===== src/rtl/csr_access_controller.sv =====
// Zicsr initiator: sequences one read and/or one write cycle on the CSR bus per instruction.
// Latency accept->done: 3 (read+write), 2 (read or write only), 1 (illegal at decode); no queueing, pipeline stalls on busy.
module csr_access_controller #(
   parameter bit READONLY_CHECK = 1'b1
) (
   input  logic        clk,
   input  logic        rst,
   input  logic        instrValid,
   input  logic [2:0]  instrOp,
   input  logic [11:0] instrAddress,
   input  logic [31:0] instrOperand,
   input  logic        operandIsZero,
   input  logic        rdIsZero,
   output logic        busy,
   output logic        done,
   output logic [31:0] result,
   output logic        illegal,
   output logic        csrReadEnable,
   output logic        csrWriteEnable,
   output logic [11:0] csrAddress,
   output logic [31:0] csrWriteData,
   input  logic [31:0] csrReadData,
   input  logic        csrRequestOutput
);

   typedef enum logic [1:0] {IDLE, READ, WRITE, DONE} state_e;

   state_e      state_q, state_d;
   logic [1:0]  kind_q, kind_d;
   logic [11:0] addr_q, addr_d;
   logic [31:0] operand_q, operand_d;
   logic        do_write_q, do_write_d;
   logic [31:0] result_q, result_d;
   logic        illegal_q, illegal_d;
   logic [31:0] wdata_q, wdata_d;

   function automatic logic op_valid(input logic [2:0] op);
      case (op)
         3'b001, 3'b010, 3'b011, 3'b101, 3'b110, 3'b111: op_valid = 1'b1;
         default:                                          op_valid = 1'b0;
      endcase
   endfunction

   // kind is funct3[1:0]: 01 write, 10 set, 11 clear (immediate forms share it)
   function automatic logic is_rw(input logic [1:0] kind);
      is_rw = (kind == 2'b01);
   endfunction

   function automatic logic ro_violation(input logic [11:0] addr);
      ro_violation = READONLY_CHECK && (addr[11:10] == 2'b11);
   endfunction

   function automatic logic [31:0] new_value(input logic [1:0]  kind,
                                             input logic [31:0] old,
                                             input logic [31:0] operand);
      case (kind)
         2'b01:   new_value = operand;
         2'b10:   new_value = old | operand;
         2'b11:   new_value = old & ~operand;
         default: new_value = '0;
      endcase
   endfunction

   always_comb begin
      state_d    = state_q;
      kind_d     = kind_q;
      addr_d     = addr_q;
      operand_d  = operand_q;
      do_write_d = do_write_q;
      result_d   = result_q;
      illegal_d  = illegal_q;
      wdata_d    = '0;

      case (state_q)
         IDLE: begin
            if (instrValid) begin
               kind_d     = instrOp[1:0];
               addr_d     = instrAddress;
               operand_d  = instrOperand;
               do_write_d = is_rw(instrOp[1:0]) || !operandIsZero;
               result_d   = '0;
               illegal_d  = 1'b0;
               if (!op_valid(instrOp)) begin
                  state_d   = DONE;
                  illegal_d = 1'b1;
               end else if (!(is_rw(instrOp[1:0]) && rdIsZero)) begin
                  state_d = READ;
               end else if (ro_violation(instrAddress)) begin
                  state_d   = DONE;
                  illegal_d = 1'b1;
               end else begin
                  // No read happened, so the old value seen by the update is 0
                  state_d = WRITE;
                  wdata_d = new_value(instrOp[1:0], '0, instrOperand);
               end
            end
         end
         READ: begin
            result_d = csrReadData;
            if (!csrRequestOutput) begin
               state_d   = DONE;
               illegal_d = 1'b1;
            end else if (do_write_q && ro_violation(addr_q)) begin
               state_d   = DONE;
               illegal_d = 1'b1;
            end else if (do_write_q) begin
               state_d = WRITE;
               wdata_d = new_value(kind_q, csrReadData, operand_q);
            end else begin
               state_d = DONE;
            end
         end
         WRITE:   state_d = DONE;
         DONE:    state_d = IDLE;
         default: state_d = IDLE;
      endcase
   end

   always_ff @(posedge clk or negedge rst) begin
      if (!rst) begin
         state_q    <= IDLE;
         kind_q     <= '0;
         addr_q     <= '0;
         operand_q  <= '0;
         do_write_q <= 1'b0;
         result_q   <= '0;
         illegal_q  <= 1'b0;
         wdata_q    <= '0;
      end else begin
         state_q    <= state_d;
         kind_q     <= kind_d;
         addr_q     <= addr_d;
         operand_q  <= operand_d;
         do_write_q <= do_write_d;
         result_q   <= result_d;
         illegal_q  <= illegal_d;
         wdata_q    <= wdata_d;
      end
   end

   assign busy           = (state_q != IDLE);
   assign done           = (state_q == DONE);
   assign csrReadEnable  = (state_q == READ);
   assign csrWriteEnable = (state_q == WRITE);
   assign csrAddress     = (state_q == IDLE) ? '0 : addr_q;
   assign csrWriteData   = wdata_q;
   assign result         = result_q;
   assign illegal        = illegal_q;

endmodule

===== config.mk =====
export PLATFORM = ihp-sg13g2
export DESIGN_NAME = csr_access_controller
export DESIGN_NICKNAME = d
export VERILOG_FILES = /design/src/rtl/csr_access_controller.sv
export SDC_FILE = /design/constraint.sdc
export NUM_CORES = 1
export LEC_CHECK = 0
export BUFFER_PORTS_ARGS = -buffer_cell sg13g2_buf_4
export CORE_MARGIN = 17
export CORE_UTILIZATION = 37
export CTS_CLUSTER_DIAMETER = 150
export CTS_CLUSTER_SIZE = 8
export DETAILED_ROUTE_END_ITERATION = 10
export PLACE_DENSITY = 0.69
export SYNTH_ARGS = -nofsm -noshare
export SYNTH_HDL_FRONTEND = slang
export SYNTH_SLANG_ARGS = --single-unit
export TNS_END_PERCENT = 10

===== constraint.sdc =====
create_clock -name clk -period 1.48 [get_ports clk]
set_input_delay 0.148 -clock clk [delete_from_list [all_inputs] [get_ports clk]]
set_output_delay 0.148 -clock clk [all_outputs]
set_load 0.02 [all_outputs]

Yosys cells after proc, flatten, opt, wreduce, memory -nomap -nowiden
Cells that the tools add are included.
{ "totals": {"register_bits": 114, "latch_bits": 0, "ramBits": 0, "rom_bits": 0, "memories": 0} }
{ "op_classes": {"add_sub_neg": 0, "n_mul": 0, "div": 0, "order_cmp": 0, "n_eq_ne": 18, "shifts": 0, "n_mux": 31, "bitwise_logic": 3, "n_reduce_logical": 12} }
{ "op_table": {"columns": ["operator", "n"], "rows": [
  ["32-bit 2-to-1 mux", 9],
  ["32-bit case mux with 2 select lines", 2],
  ["32-bit case mux with 3 select lines", 1],
  ["32-bit AND", 1],
  ["32-bit inverter", 1],
  ["32-bit OR", 1],
  ["2-bit == test, second input constant", 7],
  ["1-bit 2-to-1 mux", 13],
  ["12-bit 2-to-1 mux", 1],
  ["3-bit == test, second input constant", 3],
  ["2-bit case mux with 4 select lines", 1],
  ["2-bit by 1-bit == test with 1-bit output, second input constant", 3],
  ["3-bit by 2-bit == test with 1-bit output, second input constant", 2],
  ["2-bit 2-to-1 mux", 3],
  ["6-bit OR reduction", 1],
  ["2-bit AND reduction", 2],
  ["2-bit nonzero test", 2],
  ["3-bit by 1-bit == test with 1-bit output, second input constant", 1],
  ["3-bit by 2-bit != test with 1-bit output, second input constant", 1],
  ["3-bit AND reduction", 1],
  ["1-bit logical AND", 2],
  ["2-bit zero test", 1],
  ["2-bit != test, second input constant", 1],
  ["1-bit case mux with 2 select lines", 1],
  ["3 further kinds", 3]
]} }

Logic depth before layout (Yosys ltp)
Gate-level depths: netlist of the first run.
{ "depth": {"ltp_word": 8, "depth_mapped": 6, "ltp_nobuf": 4} }

Worst setup path after synthesis of the first run
OpenSTA, ideal clock, no wires.
{ "synth_timing": {"path_kind": "reg-to-reg", "startpoint": "register state_q[0]", "endpoint": "register wdata_q[10] (netlist: csrWriteData[10])", "arrival_ns": 0.787, "t_required_ns": 1.353, "slack_ns": 0.567, "stages_incl_launch_ff": 7, "n_path_buf": 3, "cell_sequence": "dfrbpq_1 -> nor2b_2 -> buf_8 -> nand4_1 -> buf_2 -> buf_4 -> o21ai_1"} }
{ "synth_via": {"elab_chain_len": 2, "elab_cells_between_ends": 3, "classes_between": "eq/ne (1); mux (1); reduce/logical (1)"} }
{ "synth_lines": {"columns": ["element", "line", "rtl"], "rows": [
  ["start, declared", "28", "state_e state_q, state_d;"],
  ["start signal, assigned", "130", "state_q <= state_d;"],
  ["2-bit by 1-bit == test with 1-bit output or 2-bit zero test (tied branches)", "74", "case (state_q)"],
  ["32-bit case mux with 2 select lines *", "74", null],
  ["named net wdata_d[10]", "35", "logic [31:0] wdata_q, wdata_d;"],
  ["end signal, assigned", "137", "wdata_q <= wdata_d;"],
  ["end, declared", "35", null]
]} }
Mark *: on every way through the listed nets, which the timed path passes. The rest lies on a longest branch.
A chain may end at the register's enable or synchronous reset.

Worst setup path after layout of the first run
{ "layout_timing": {"startpoint": "register state_q[0]", "endpoint": "output csrAddress[1]"} }
{ "layout_via": {"elab_chain_len": 2} }
{ "layout_lines": {"columns": ["element", "line", "rtl"], "rows": [
  ["2-bit zero test", "145", "assign csrAddress = (state_q == IDLE) ? '0 : addr_q;"],
  ["12-bit 2-to-1 mux", "145", null],
  ["end, declared", "20", "output logic [11:0] csrAddress,"]
]} }
Every way passes these cells.

==> flow_summary.json, run 1 <==
{
  "status": "finished with violations",
  "violations": "max-fanout violations",
  "critPathKind": "flop to output pin",
  "syn_nets": 549,
  "wl_um": 24300,
  "max_freq_ghz": 0.742,
  "hold_end": "do_write_q",
  "critPathRequiredTime_ps": 1330,
  "synthTopCellsByArea": "dfrbpq_1, mux2_1, o21ai_1",
  "gp_congestion": 0.544,
  "p_int_w": 0.0112,
  "htree_levels": 5,
  "row_count": 41,
  "switching_share": 0.250,
  "grtUsageTotal": 0.0875,
  "syn_to_final_growth_pct": 57.6,
  "dpl.hpwl_um": 17500,
  "grt_max_degree": 17,
  "whs_ps": 45.4,
  "skew_ps": 11.3,
  "syn_area_per_cell_um2": 20.4,
  "drt-initial-drc-count": 305,
  "drv_fanout": 1,
  "grt_first_pass_wirelength_um": 37000,
  "reg2reg_setup_slack_ps": 210,
  "clkPwrFrac": 0.303,
  "vias": 4671,
  "start_util": 0.384,
  "die_area_um2": 37600,
  "cts.sinks": 114,
  "combPwrFrac": 0.278,
  "coreArea_um2": 24700,
  "slew_headroom": 0.885,
  "end_kind": "output pin",
  "synth_top_area_frac": 0.590,
  "min_period_ps": 1350,
  "power_frac_seq": 0.419,
  "first_pass_iters": 4,
  "cp-startpoint": "state_q[0]",
  "worstHoldStart": "operandIsZero",
  "drv_cap": 0,
  "chipWidth_um": 194,
  "pin_count": 166,
  "wl_per_cell_um": 30.1,
  "clk_pin_slew_ps": 20,
  "drive_above_1_share": 0.297,
  "io_buffers": 164,
  "synth_top_area_cell": "dfrbpq_1",
  "fin_tns_setup_ps": 0,
  "syn_area_um2": 9470,
  "fill_cells": 1158,
  "tap_cells": 0,
  "ys_types": 22,
  "hold_class": "input pin to flop",
  "routed_via_density": 5.77,
  "route.detailed.drc": 0,
  "antenna_found_initial": 0,
  "critPathLaunchType": "flop",
  "cts_buffer_depth": 3,
  "p_per_area_nw_per_um2": 997,
  "ys_warn_count": 1,
  "final-setup-viol-count": 0,
  "r2r-end": "csrWriteData[24]",
  "grt_pass1_vias": 5136,
  "reg2regPathDepth": 5,
  "cts_buffers": 49,
  "peakVddDrop_mv": 23.1,
  "clk_root_buffer_cell": "buf_8",
  "die_h_um": 194,
  "reg2reg_from": "state_q[0]",
  "final-hold-violation-count": 0,
  "cts_tree": "built",
  "leakagePower_nw": 780,
  "tightest_slew_ps": 288,
  "power.switching_w": 0.00372,
  "min_path_cells": 3,
  "grt-ovfl-total": 0,
  "critPathMaxFanout": 7,
  "slew_viol_final": 0,
  "seq_area_frac_synth": 0.590,
  "synth_cells": 464,
  "final.period_utilization": 0.910,
  "diodes": 0,
  "rsz0062_at_grt": "no",
  "insertion_delay_ps": 370,
  "critPathArrivalTime_ps": 1200,
  "nets": 882,
  "yosys_register_bits": 114,
  "postCtsSetupBuffers": 0,
  "antenna_left": 0
}
[per-layer routing]
metal | vias up | part of all wire | wire, um | GRT usage
Metal1 | 2393 | - | - | -
Metal2 | 2174 | 0.55 | 13500 | 0.222
Metal3 | 100 | 0.42 | 10300 | 0.136
Metal4 | 4 | 0.023 | 558 | 0.00106
Metal5 | - | 0.00049 | 12 | 0
[what timing repair did]
| action | 4_1_cts | 5_1_grt |
|---|---|---|
| hold buffers | 79 | 1 |
| gates resized for setup | 0 | 2 |
| endpoints found under the setup margin | 0 | 7 |
| hold endpoints to repair | 112 | 1 |
[critical path: stages, from the launching register on]
cell and delay, ps:
dfrbpq_1 210, nor2_1 140, inv_1 160, buf_2 150, and2_1 100, buf_4 90
[cell families (layout without fill, tap and decap cells)]
| kind of cell | Yosys count | in the layout | share of synthesized area |
|---|---|---|---|
| compound gates | 103 | 103 | 0.105 |
| buf+inv | 70 | 415 | 0.0680 |
| simple gates | 100 | 100 | 0.0902 |
| mux | 77 | 77 | 0.147 |
| flops | 114 | 114 | 0.590 |
[cells in the final DEF (no fill, tap or decap)]
master         instances
mux2_1                77
buf_4                166
dfrbpq_1             114
buf_16                16
o21ai_1               67
buf_2                 20
inv_1                 50
nor2_1                 4
nand4_1                1
nand2b_1               3
nand2_1               36
nor2b_2                1
nor2b_1                2
nor4_1                 1
and3_1                 1
buf_1                 46
buf_8                 37
a22oi_1               33
nand3_1               35
and4_1                 1
and2_1                14
nand3b_1               1
a21oi_1                3
dlygate4sd3_1         80
[worst max path at each step]
stage / end / slack, ps / cells past startpoint
2_1_floorplan: csrWriteData[10] / 570 / 6
3_3_place_gp: csrWriteData[22] / 240 / 5
3_5_place_dp: csrWriteData[22] / 190 / 5
4_1_cts: csrAddress[2] / 70 / 5
5_1_grt: csrAddress[3] / 10 / 5
6_report: csrAddress[1] / 130 / 5
[flip-flops by register name (all words and copies together), names as in the netlist]
signal and flops:
csrWriteData 32, operand_q 32, state_q 2, illegal 1, kind_q 2, addr_q 12
do_write_q 1, result 32
[area by class of cell]
cell class	count	area [um2]	share of cell area
Sequential cell	114	5580	0.374
Timing Repair Buffer	316	4330	0.290
Multi-Input combinational cell	280	3250	0.217
Clock buffer	49	1500	0.101
Inverter	36	196	0.0131
Clock inverter	14	76.2	0.00510
[metrics by stage]
stage | total power (W) | setup WS (ps) | cell area, um2 | util | cells
floorplan | 0.00856 | 567 | 9470 | - | 464
global placement | 0.0101 | 236 | 12000 | 0.488 | 666
detailed placement | 0.0102 | 194 | 12000 | 0.488 | 666
CTS | 0.0149 | 67.2 | 14900 | 0.604 | 808
global route | 0.0155 | 11.9 | 14900 | 0.605 | 809
finish | 0.0149 | 133 | 14900 | 0.605 | 809
[Yosys cell counts]
library cell  number
nor2b_2            1
and3_1             1
nand3b_1           1
a21oi_1            3
nand2b_1           3
nor2b_1            2
buf_1              9
buf_8              7
nand4_1            1
nand3_1           35
nor4_1             1
buf_2              8
a22oi_1           33
dfrbpq_1         114
and4_1             1
o21ai_1           67
mux2_1            77
nand2_1           36
buf_4             10
and2_1            14
inv_1             36
nor2_1             4
[power by group through the flow]
| stage | Clock (W) | Sequential [W] | Combinational, W |
|---|---|---|---|
| global placement | 0 | 0.00620 | 0.00386 |
| CTS | 0.00453 | 0.00623 | 0.00414 |
| detailed placement | 0 | 0.00626 | 0.00397 |
| finish | 0.00451 | 0.00624 | 0.00414 |
| global route | 0.00472 | 0.00633 | 0.00447 |
| floorplan | 0 | 0.00632 | 0.00224 |
No activity file was read; power rests on OpenSTA's default activity.
==> run 2: changes to the inputs <==
==> constraint.sdc (replaced) <==
create_clock -name clk -period 1.48 [get_ports clk]
set_input_delay 0 -clock clk [delete_from_list [all_inputs] [get_ports clk]]
set_output_delay 0 -clock clk [all_outputs]
set_load 0.02 [all_outputs]
==> flow_summary.json, run 2 (synthesis gave the netlist of run 1 again) <==
{
  "slew_viol_final": 0,
  "min_path_cells": 4,
  "critPathKind": "flop to flop",
  "drive_above_1_share": 0.292,
  "insertion_delay_ps": 370,
  "totalPowerFinal_w": 0.0149,
  "status": "finished with violations",
  "grt_max_degree": 17,
  "min_period_ps": 1360,
  "start_util": 0.384,
  "vias": 4709,
  "violations": "max-fanout violations",
  "grt_first_pass_wirelength_um": 36500,
  "crit_path_cell_trace": "buf_1 > nand2_1 > o21ai_1 > mux2_1 > o21ai_1 > dlygate4sd3_1",
  "max_freq_ghz": 0.737,
  "path_delay_family": "buffers and inverters",
  "hold_end": "csrWriteData[19]",
  "cts_tree": "built",
  "nets": 892,
  "cts.sinks": 114,
  "drt-initial-drc-count": 246,
  "cts_buffers": 49,
  "pin_count": 166,
  "wl_um": 24200,
  "tap_cells": 0,
  "leakagePower_nw": 773,
  "hold_class": "input pin to flop",
  "row_count": 41,
  "end_kind": "flop",
  "diodes": 0,
  "antenna_left": 0,
  "die_area_um2": 37600,
  "syn_to_final_growth_pct": 59.3,
  "fin_area_um2": 15100,
  "r2r-end": "csrWriteData[29]",
  "grtUsageTotal": 0.0870,
  "clk_pin_slew_ps": 20,
  "final.period_utilization": 0.916,
  "cp_slowest_cell": "dlygate4sd3_1",
  "rsz0062_at_grt": "no",
  "cts_buffer_depth": 3,
  "antenna_found_initial": 0,
  "placed_area_um2": 12000,
  "io_buffers": 164,
  "dpl.hpwl_um": 17100,
  "route.detailed.drc": 0,
  "critPathLaunchType": "flop",
  "final_cell_mix": "buf_4, dfrbpq_1, dlygate4sd3_1, mux2_1, o21ai_1",
  "reg2reg_setup_slack_ps": 120,
  "tightest_slew_ps": 295,
  "final_common_cell": "buf_4",
  "drv_fanout": 1,
  "reg2reg_from": "kind_q[0]",
  "clk_root_buffer_cell": "buf_8",
  "grt-ovfl-total": 0,
  "final-hold-violation-count": 0,
  "reg2regPathDepth": 6,
  "max_stage_delay_ps": 390,
  "p_per_area_nw_per_um2": 987,
  "drv_cap": 0,
  "slew_headroom": 0.882,
  "crit_path_frequent_cell": "o21ai_1",
  "fin_tns_setup_ps": 0,
  "peakVddDrop_mv": 14.2,
  "worstHoldStart": "instrOperand[19]",
  "final-setup-viol-count": 0,
  "gp_congestion": 0.542,
  "critPathRequiredTime_ps": 1720,
  "wl_per_cell_um": 29.5,
  "critPathArrivalTime_ps": 1600,
  "grt_pass1_vias": 5078,
  "routed_via_density": 5.75,
  "timing.critical_path.buf_inv": 2,
  "coreArea_um2": 24700,
  "skew_ps": 10.2,
  "chipWidth_um": 194,
  "first_pass_iters": 4,
  "htree_levels": 5,
  "die_h_um": 194,
  "critPathMaxFanout": 8
}
==> run 2: cell types whose count changed in the layout (fill, tap and decap cells not counted), moves of 2 or more <==
cell	change
buf_2	-8
buf_1	+5
dlygate4sd3_1	+10
dfrbpq_2	+2
buf_8	-2
buf_4	+5
dfrbpq_1	-2
==> run 2: worst min-delay path, delay by kind of cell <==
kind	cells	cell delay [ps]
buffers and inverters	2	440
AND/OR/NAND/NOR	1	40
AO/OA/AOI/OAI	1	40
==> run 2: metal layers <==
| layer | vias to the layer above | wire, um | track usage | share of wire |
|---|---|---|---|---|
| Metal3 | 71 | 10400 | 0.137 | 0.43 |
| Metal1 | 2421 | - | - | - |
| Metal2 | 2215 | 13400 | 0.219 | 0.56 |
| Metal4 | 2 | 358 | 0.00118 | 0.015 |
| Metal5 | - | 7 | 0 | 0.00029 |
==> run 2: layout make-up <==
class / instances / area, um2
Timing Repair Buffer: 326 / 4480
Inverter: 36 / 196
Fill cell: 1162 / 9610
Clock inverter: 14 / 76.2
Multi-Input combinational cell: 280 / 3250
Clock buffer: 49 / 1500
Sequential cell: 114 / 5590
==> run 2: where the power goes <==
| group | internal, W | switching [W] |
|---|---|---|
| registers | 0.00573 | 0.000519 |
| logic | 0.00222 | 0.00192 |
| clock network | 0.00323 | 0.00127 |
==> run 2: per-stage QoR <==
stage	util	hold slack, ps	worst slack (ps)	cells
floorplan	-	95.6	567	464
global placement	0.487	169	310	665
detailed placement	0.487	174	256	665
CTS	0.610	163	27.9	818
global route	0.611	159	38.3	819
finish	0.611	185	124	819
==> run 2: how the worst max path moves through the flow <==
stage                     from                to  slack, ps  cells past startpoint
global placement    state_q[0]         addr_q[0]        310                      5
CTS                 state_q[0]  csrWriteData[27]         30                      6
floorplan           state_q[0]  csrWriteData[10]        570                      6
global route        state_q[0]  csrWriteData[29]         40                      6
finish               kind_q[0]  csrWriteData[29]        120                      6
detailed placement  state_q[0]         addr_q[1]        260                      5
==> run 2: repair_timing <==
item                                   4_1_cts  5_1_grt
gates resized for setup                      0        5
endpoints found under the hold margin      115        0
hold buffers                                90        0
setup buffers                                0        1
setup endpoints to repair                    0        7
==> run 3: changes to the inputs <==
HOLD_SLACK_MARGIN = 0.05   (was unset)
clock period = 1.7 ns   (was 1.48 ns; I/O delays follow)
==> flow_summary.json, run 3 (synthesis gave the netlist of run 1 again) <==
{
  "cts_tree": "built",
  "syn_to_final_growth_pct": 63.0,
  "clk_root_buffer_cell": "buf_8",
  "critPathRequiredTime_ps": 1950,
  "cts.sinks": 114,
  "final.period_utilization": 0.918,
  "crit_path_frequent_cell": "dlygate4sd3_1",
  "whs_ps": 202,
  "critPathLaunchType": "input pin",
  "wl_per_cell_um": 29.5,
  "clk_pin_slew_ps": 20,
  "nets": 914,
  "final-setup-viol-count": 0,
  "ff_latch_area_um2": 5580,
  "drv_fanout": 1,
  "cts_buffers": 49,
  "htree_levels": 5,
  "crit_path_cell_trace": "dlygate4sd3_1 > buf_4 > nor2b_1 > and3_1 > buf_2 > buf_1 > nand3_1 > o21ai_1 > dlygate4sd3_1",
  "rsz0062_at_grt": "no",
  "pin_count": 166,
  "peakVddDrop_mv": 13.0,
  "final_common_cell": "buf_4",
  "start_util": 0.384,
  "grt-ovfl-total": 0,
  "multi_input_area_um2": 3250,
  "insertion_delay_ps": 370,
  "die_h_um": 194,
  "tap_cells": 0,
  "skew_ps": 10.5,
  "fin_area_um2": 15400,
  "io_buffers": 164,
  "leakagePower_nw": 750,
  "status": "finished with violations",
  "violations": "max-fanout violations",
  "grtUsageTotal": 0.0889,
  "dpl.hpwl_um": 17500,
  "hold_class": "input pin to flop",
  "final-hold-violation-count": 0,
  "fill_cells": 1173,
  "cts_buffer_depth": 3,
  "row_count": 41,
  "p_per_area_nw_per_um2": 840,
  "drive_above_1_share": 0.270,
  "routed_via_density": 5.76,
  "vias": 4844,
  "wl_um": 24800,
  "coreArea_um2": 24700,
  "chipWidth_um": 194,
  "placed_area_um2": 11900,
  "cp_slowest_cell": "dlygate4sd3_1",
  "gp_congestion": 0.547,
  "final_cell_mix": "buf_4, dlygate4sd3_1, dfrbpq_1, mux2_1, o21ai_1",
  "drv_cap": 0,
  "critPathKind": "input pin to flop",
  "grt_first_pass_wirelength_um": 37800,
  "antenna_left": 0,
  "slew_viol_final": 0,
  "timing.critical_path.buf_inv": 5,
  "first_pass_iters": 6,
  "critPathMaxFanout": 8,
  "die_area_um2": 37600,
  "antenna_found_initial": 0,
  "grt_max_degree": 17,
  "diodes": 0,
  "drt-initial-drc-count": 263,
  "min_period_ps": 1560,
  "max_freq_ghz": 0.641,
  "max_stage_delay_ps": 390,
  "utilization": 0.625,
  "route.detailed.drc": 0,
  "end_kind": "flop",
  "path_delay_family": "buffers and inverters",
  "slew_headroom": 0.885,
  "tightest_slew_ps": 289,
  "grt_pass1_vias": 5147,
  "fin_tns_setup_ps": 0,
  "critPathArrivalTime_ps": 1810
}
[run 3: cell count changes in the layout (fill, tap and decap cells not counted), sizes merged]
cell and delta:
buf -5, dlygate4sd3 +27
[run 3: worst register-to-register path, stage by stage, from the launching register on]
cell	delay, ps
dfrbpq_1	230
nor2b_2	150
nand4_1	160
buf_1	190
buf_2	180
o21ai_1	130
dlygate4sd3_1	400
[run 3: per-stage QoR]
step | worst slack, ps | power (W) | std cells
2_1_floorplan | 787 | 0.00745 | 464
3_3_place_gp | 456 | 0.00868 | 661
3_5_place_dp | 379 | 0.00883 | 661
4_1_cts | 66.4 | 0.0130 | 841
5_1_grt | 35.1 | 0.0135 | 841
6_report | 139 | 0.0130 | 841
[run 3: cell type report]
| cell class | instances | share of cell area |
|---|---|---|
| clock buffers | 49 | 0.0974 |
| clock inverters | 14 | 0.00493 |
| inverters | 36 | 0.0127 |
| multi-input cells | 280 | 0.210 |
| flip-flops and latches | 114 | 0.362 |
| repair buffers | 348 | 0.313 |
[run 3: timing repair]
| action | in CTS | in global routing |
|---|---|---|
| hold endpoints to repair | 120 | 0 |
| setup buffers | 0 | 0 |
| hold buffers | 117 | 0 |
| setup endpoints to repair | 0 | 14 |
| gates resized for setup | 0 | 4 |
[run 3: final timing paths]
| path | start | depth (start not counted) | slack (ps) | end |
|---|---|---|---|---|
| worst max-delay path | instrOp[0] | 9 | 140 | csrWriteData[17] |
| worst min-delay path | instrOp[0] | 4 | 200 | kind_q[0] |
| worst max register to register | state_q[0] | 6 | 150 | csrWriteData[24] |
| worst min register to register | illegal | 2 | 300 | illegal |
| max in group asynchronous | rst | 4 | 890 | operand_q[31] |
| min in group asynchronous | rst | 2 | 250 | result[0] |
[run 3: layer usage]
layer   track usage  routed length, um  up-vias
Metal1            -                  -     2462
Metal3        0.133              10200      130
Metal2        0.228              13800     2252
Metal5            0                  0        -
Metal4      0.00449                894        0
[run 3: report_power, final]
part | total, W | switching [W] | internal (W)
Sequential | 0.00543 | 0.000442 | 0.00498
Clock | 0.00393 | 0.00112 | 0.00281
Combinational | 0.00362 | 0.00168 | 0.00195
Total | 0.0130 | 0.00324 | 0.00974
